[src/rtl/dt_arbiter.sv]
`default_nettype none
// ============================================================================
// Module   : dt_arbiter
// Purpose  : Grants the smallest requested timestep each cycle, clamped so
//            emulated time never passes stop_time.
// Revision : 1.0
// ============================================================================
module dt_arbiter #(
    parameter int          N_REQ      = 2,
    parameter int          DT_WIDTH   = 25,
    parameter int          TIME_WIDTH = 39,
    parameter int unsigned DT_MAX     = 2**(DT_WIDTH-1)-1
) (
    input  logic                      emu_clk,
    input  logic                      emu_rst,
    input  logic                      run,
    input  logic                      stall,
    input  logic [TIME_WIDTH-1:0]     stop_time,
    input  logic [N_REQ*DT_WIDTH-1:0] dt_req,
    output logic [DT_WIDTH-1:0]       emu_dt,
    output logic [TIME_WIDTH-1:0]     emu_time,
    output logic [N_REQ-1:0]          dt_src,
    output logic [1:0]                state,
    output logic [31:0]               step_count
);

    typedef enum logic [1:0] {
        S_IDLE  = 2'd0,
        S_RUN   = 2'd1,
        S_PAUSE = 2'd2,
        S_DONE  = 2'd3
    } state_t;

    localparam logic [TIME_WIDTH-1:0] c_DT_MAX = TIME_WIDTH'(DT_MAX);

    state_t                r_state;
    logic [DT_WIDTH-1:0]   r_emu_dt;
    logic [TIME_WIDTH-1:0] r_emu_time;
    logic [N_REQ-1:0]      r_dt_src;
    logic [31:0]           r_step_count;

    state_t                w_state_nxt;
    logic [TIME_WIDTH-1:0] w_time_nxt;
    logic [TIME_WIDTH-1:0] w_remaining;
    logic [TIME_WIDTH-1:0] w_limit;
    logic                  w_stop_hit;
    logic [DT_WIDTH-1:0]   w_best_req;
    logic [N_REQ-1:0]      w_best_oh;
    logic                  w_req_wins;
    logic [DT_WIDTH-1:0]   w_cand;
    logic [DT_WIDTH-1:0]   w_dt_nxt;
    logic [N_REQ-1:0]      w_src_nxt;

    always_comb begin
        w_time_nxt  = r_emu_time + TIME_WIDTH'(r_emu_dt);
        w_stop_hit  = (stop_time <= w_time_nxt);
        w_remaining = w_stop_hit ? '0 : (stop_time - w_time_nxt);
        w_limit     = (c_DT_MAX < w_remaining) ? c_DT_MAX : w_remaining;
    end

    // Strict less-than keeps the lowest index on ties.
    always_comb begin
        w_best_req   = dt_req[DT_WIDTH-1:0];
        w_best_oh    = '0;
        w_best_oh[0] = 1'b1;
        for (int i = 1; i < N_REQ; i++) begin
            if (dt_req[i*DT_WIDTH +: DT_WIDTH] < w_best_req) begin
                w_best_req   = dt_req[i*DT_WIDTH +: DT_WIDTH];
                w_best_oh    = '0;
                w_best_oh[i] = 1'b1;
            end
        end
        w_req_wins = (TIME_WIDTH'(w_best_req) <= w_limit);
        w_cand     = w_req_wins ? w_best_req : w_limit[DT_WIDTH-1:0];
    end

    always_comb begin
        w_state_nxt = r_state;
        case (r_state)
            S_IDLE: begin
                if (run) w_state_nxt = S_RUN;
            end
            S_RUN: begin
                if (w_stop_hit)         w_state_nxt = S_DONE;
                else if (stall || !run) w_state_nxt = S_PAUSE;
            end
            S_PAUSE: begin
                if (w_stop_hit)         w_state_nxt = S_DONE;
                else if (!stall && run) w_state_nxt = S_RUN;
            end
            S_DONE:  w_state_nxt = S_DONE;
            default: w_state_nxt = S_IDLE;
        endcase
    end

    always_comb begin
        w_dt_nxt  = '0;
        w_src_nxt = '0;
        if (w_state_nxt == S_RUN) begin
            w_dt_nxt  = w_cand;
            w_src_nxt = w_req_wins ? w_best_oh : '0;
        end
    end

    always_ff @(posedge emu_clk) begin
        if (emu_rst) begin
            r_state      <= S_IDLE;
            r_emu_dt     <= '0;
            r_emu_time   <= '0;
            r_dt_src     <= '0;
            r_step_count <= '0;
        end else begin
            r_state    <= w_state_nxt;
            r_emu_dt   <= w_dt_nxt;
            r_emu_time <= w_time_nxt;
            r_dt_src   <= w_src_nxt;
            if (w_dt_nxt != '0) r_step_count <= r_step_count + 32'd1;
        end
    end

    assign emu_dt     = r_emu_dt;
    assign emu_time   = r_emu_time;
    assign dt_src     = r_dt_src;
    assign state      = r_state;
    assign step_count = r_step_count;

endmodule
`default_nettype wire

[config.mk]
export PLATFORM = asap7
export DESIGN_NAME = dt_arbiter
export DESIGN_NICKNAME = d
export VERILOG_FILES = /design/src/rtl/dt_arbiter.sv
export SDC_FILE = /design/constraint.sdc
export NUM_CORES = 1
export LEC_CHECK = 0
export ABC_AREA = 1
export BUFFER_PORTS_ARGS = -buffer_cell BUFx2_ASAP7_75t_R
export CAP_MARGIN = 20
export CORE_AREA = 0.5 0.5 19.8 20
export CORNER = BC
export CTS_CLUSTER_SIZE = 30
export DETAILED_ROUTE_END_ITERATION = 10
export DIE_AREA = 0 0 20.3 20.5
export PLACE_DENSITY = 0.87
export SLEW_MARGIN = 15
export SYNTH_ARGS = -nofsm -noshare
export SYNTH_HDL_FRONTEND = slang
export SYNTH_SLANG_ARGS = --single-unit
[constraint.sdc]
# times in ps, capacitances in fF
create_clock -name emu_clk -period 1230 [get_ports emu_clk]
set_input_delay 246 -clock emu_clk [delete_from_list [all_inputs] [get_ports emu_clk]]
set_output_delay 246 -clock emu_clk [all_outputs]
set_load 2 [all_outputs]
==> flow_summary.yaml <==
worst_setup_path:
  cp_max_fo: 32
  crit_family: "simple AND/OR/NAND/NOR gates"
  cp.buffers_inverters: 9
  worst-r2r-setup-slack_ps: 259
  slowest_delay_ps: 63
  cp.required_ps: 1283
  critPathLaunchType: "register"
  path_common_cell: "AOI21x1"
  cp_slowest_cell: "DFFHQNx1"
  critical_path_class: "reg2reg"
  worstPathArrival_ps: 1024
  cp-end-kind: "register"
sta:
  hold_violations: 0
  worst_slack_ps: 259
  fmax_mhz: 1030
  worst_pin_slew_ps: 221
  slew_viol_final: 0
  skew_ps: 5.24
  relSlewSlack: 0.310
  setup_viol: 0
  timing.setup.tns_ps: 0
  rsz0062_at_grt: "false"
  post-route-min-period_ps: 971
  holdWs_ps: 50.7
  fin_crit_sh: 0.790
clocking:
  postCtsSetupRepairBufs: 0
  numCtsBuffers: 9
  cts_hold_buf: 0
  cts_sinks: 99
  root_buffer: "BUFx4"
  clock_latency_ps: 55
  htreeDepth: 3
  cts_tree: "built"
  cts_resized: 0
  clkTransAtPathRegs_ps: 27
  cts.path.max_buffers: 2
synth:
  synth-main-ff-cell: "DFFHQNx1"
  yosysWarnings: 1
  yosysSeqAreaShare: 0.122
  synth_top_area_frac: 0.135
  synth_cell_types: 39
  netlist_top_cells_count: "INVx1, NOR2x1, NAND2x1"
  yosysTopAreaCell: "OAI21x1"
  syn-cell-area_sq_um: 237
  avgSynthCellArea_sq_um: 0.106
  syn_nets: 2330
  yosysMostFrequentCell: "INVx1"
  yosys-top-cells-area: "OAI21x1, NOR2x1, DFFHQNx1"
  syn_inst: 2235
  async_flop_share: 0
  ys_seq_elements: 99
route:
  routed-via-count: 18616
  wl_per_cell_microns: 2.04
  routed_via_density: 7.32
  drtIter0Drc: 347
  drt-pass1-iter-count: 7
  drcViolationCount: 0
  routed_wl_mm: 5.20
  ant_nets: 0
global_routing:
  grt_max_degree: 38
  gr-total-overflow: 0
  grt_usage: 0.152
  grt_first_pass_wirelength_mm: 8.19
  grt_pass1_vias: 17225
floorplan:
  die_y_microns: 20.5
  start_util: 0.635
  ios: 193
  die_x_microns: 20.3
  row_count: 72
  core_sq_um: 374
  dieArea_sq_um: 416
placement:
  pre_cts_slack_ps: 197
  hpwlAfterDp_mm: 4.46
  port_buffers: 191
  gp_congestion: 0.626
power_and_ir_drop:
  p_leak_nw: 157
  ir_worst_vdd_mv: 0.990
  p_per_area_nw_per_um2: 3180
  finalPower_mw: 0.807
finish:
  antenna_cells: 0
  nNetsFinal: 2490
  drive_above_1_share: 0.210
  area_delta_synth_final_pct: 6.77
  num-fill-cells: 1924
run_status:
  status: "finished clean"
hold_path:
  min_path_type: "reg2reg"
job:
  maxCapViolations: 0
[metal layers]
layer	vias to the layer above	wire (microns)	share of wire	global-route usage
M1	7386	-	-	-
M2	9858	1920	0.37	0.362
M3	1207	2580	0.50	0.314
M4	165	562	0.11	0.0299
M5	0	133	0.026	0.0293
M6	0	0	0	0
M7	-	0	0	0
[worst paths after layout]
check	startpoint	end	depth (start not counted)
min	step_count[0]$_SDFFE_PP0P_	step_count[0]$_SDFFE_PP0P_	2
min reg2reg	step_count[0]$_SDFFE_PP0P_	step_count[0]$_SDFFE_PP0P_	2
max	emu_time[1]$_SDFF_PP0_	step_count[8]$_SDFFE_PP0P_	41
max reg2reg	emu_time[1]$_SDFF_PP0_	step_count[8]$_SDFFE_PP0P_	41
[cells by family after synthesis]
kind of cell | share of synthesized area
fa+ha+maj | 0.00947
other cells | 0.000184
flops | 0.122
xor+xnor | 0.0926
buf+inv | 0.0984
compound gates | 0.294
simple gates | 0.383
[sequential cells by signal, indices dropped and copies added (netlist names)]
name and cells:
state 2, dt_src 2, emu_dt 24, step_count 32, emu_time 39
[area by class of cell]
| class | count | area [sq um] | share of cell area |
|---|---|---|---|
| multi-input combinational | 1678 | 185 | 0.730 |
| sequential | 99 | 28.9 | 0.114 |
| inverter | 406 | 17.9 | 0.0708 |
| timing repair buffer | 200 | 15.4 | 0.0610 |
| tap | 144 | 4.20 | 0.0166 |
| clock buffer | 9 | 0.919 | 0.00363 |
| clock inverter | 6 | 0.919 | 0.00363 |
| tie | 1 | 0.0437 | 0.000173 |
[where the power goes]
| group | total [mW] | internal, mW | switching, mW |
|---|---|---|---|
| Sequential | 0.158 | 0.139 | 0.0194 |
| Clock | 0.0744 | 0.0226 | 0.0518 |
| Combinational | 0.574 | 0.209 | 0.364 |
[through the flow]
| step | cell area, sq um | cells | util |
|---|---|---|---|
| 2_1_floorplan | 237 | 2235 | - |
| 3_5_place_dp | 251 | 2526 | 0.671 |
| 6_report | 253 | 2543 | 0.678 |
| 4_1_cts | 253 | 2541 | 0.676 |
| 3_3_place_gp | 250 | 2522 | 0.670 |
| 5_1_grt | 253 | 2543 | 0.678 |
[worst reg2reg max path: cells and delay by family (launching register included)]
family / cells / stage delay (ps)
flip-flops: 1 / 63
buffers and inverters: 9 / 207
adder cells (fa/ha/maj): 1 / 50
AND/OR/NAND/NOR: 20 / 421
AO/OA/AOI/OAI: 11 / 230
[cells in the final DEF (no fill, tap or decap), types with 2 or more instances in the layout]
cell type,Yosys,layout
INVx2,5,5
INVx3,3,3
BUFx6f,14,4
INVx6,0,3
OR2x2,4,4
OA22x2,3,3
AND2x2,64,64
AND5x1,2,2
NAND2x2,16,16
OAI22x1,3,3
BUFx2,18,191
AO22x1,7,7
BUFx3,5,2
BUFx4,0,9
AND3x1,33,33
NOR3x1,28,28
NAND3x1,88,88
NOR2x2,14,14
NAND2x1,318,318
DFFHQNx1,99,99
OA21x2,23,23
AND4x1,4,4
BUFx12f,0,2
NOR2x1,344,344
OAI21x1,275,275
OA211x2,4,4
XNOR2x2,25,25
AO21x1,36,36
INVx1,398,398
OR4x1,4,4
FAx1,2,2
AOI21x1,243,243
AOI22x1,5,5
AOI211x1,2,2
MAJx2,14,14
XOR2x2,112,112
AO221x1,3,3
No activity file was read; power rests on OpenSTA's default activity.
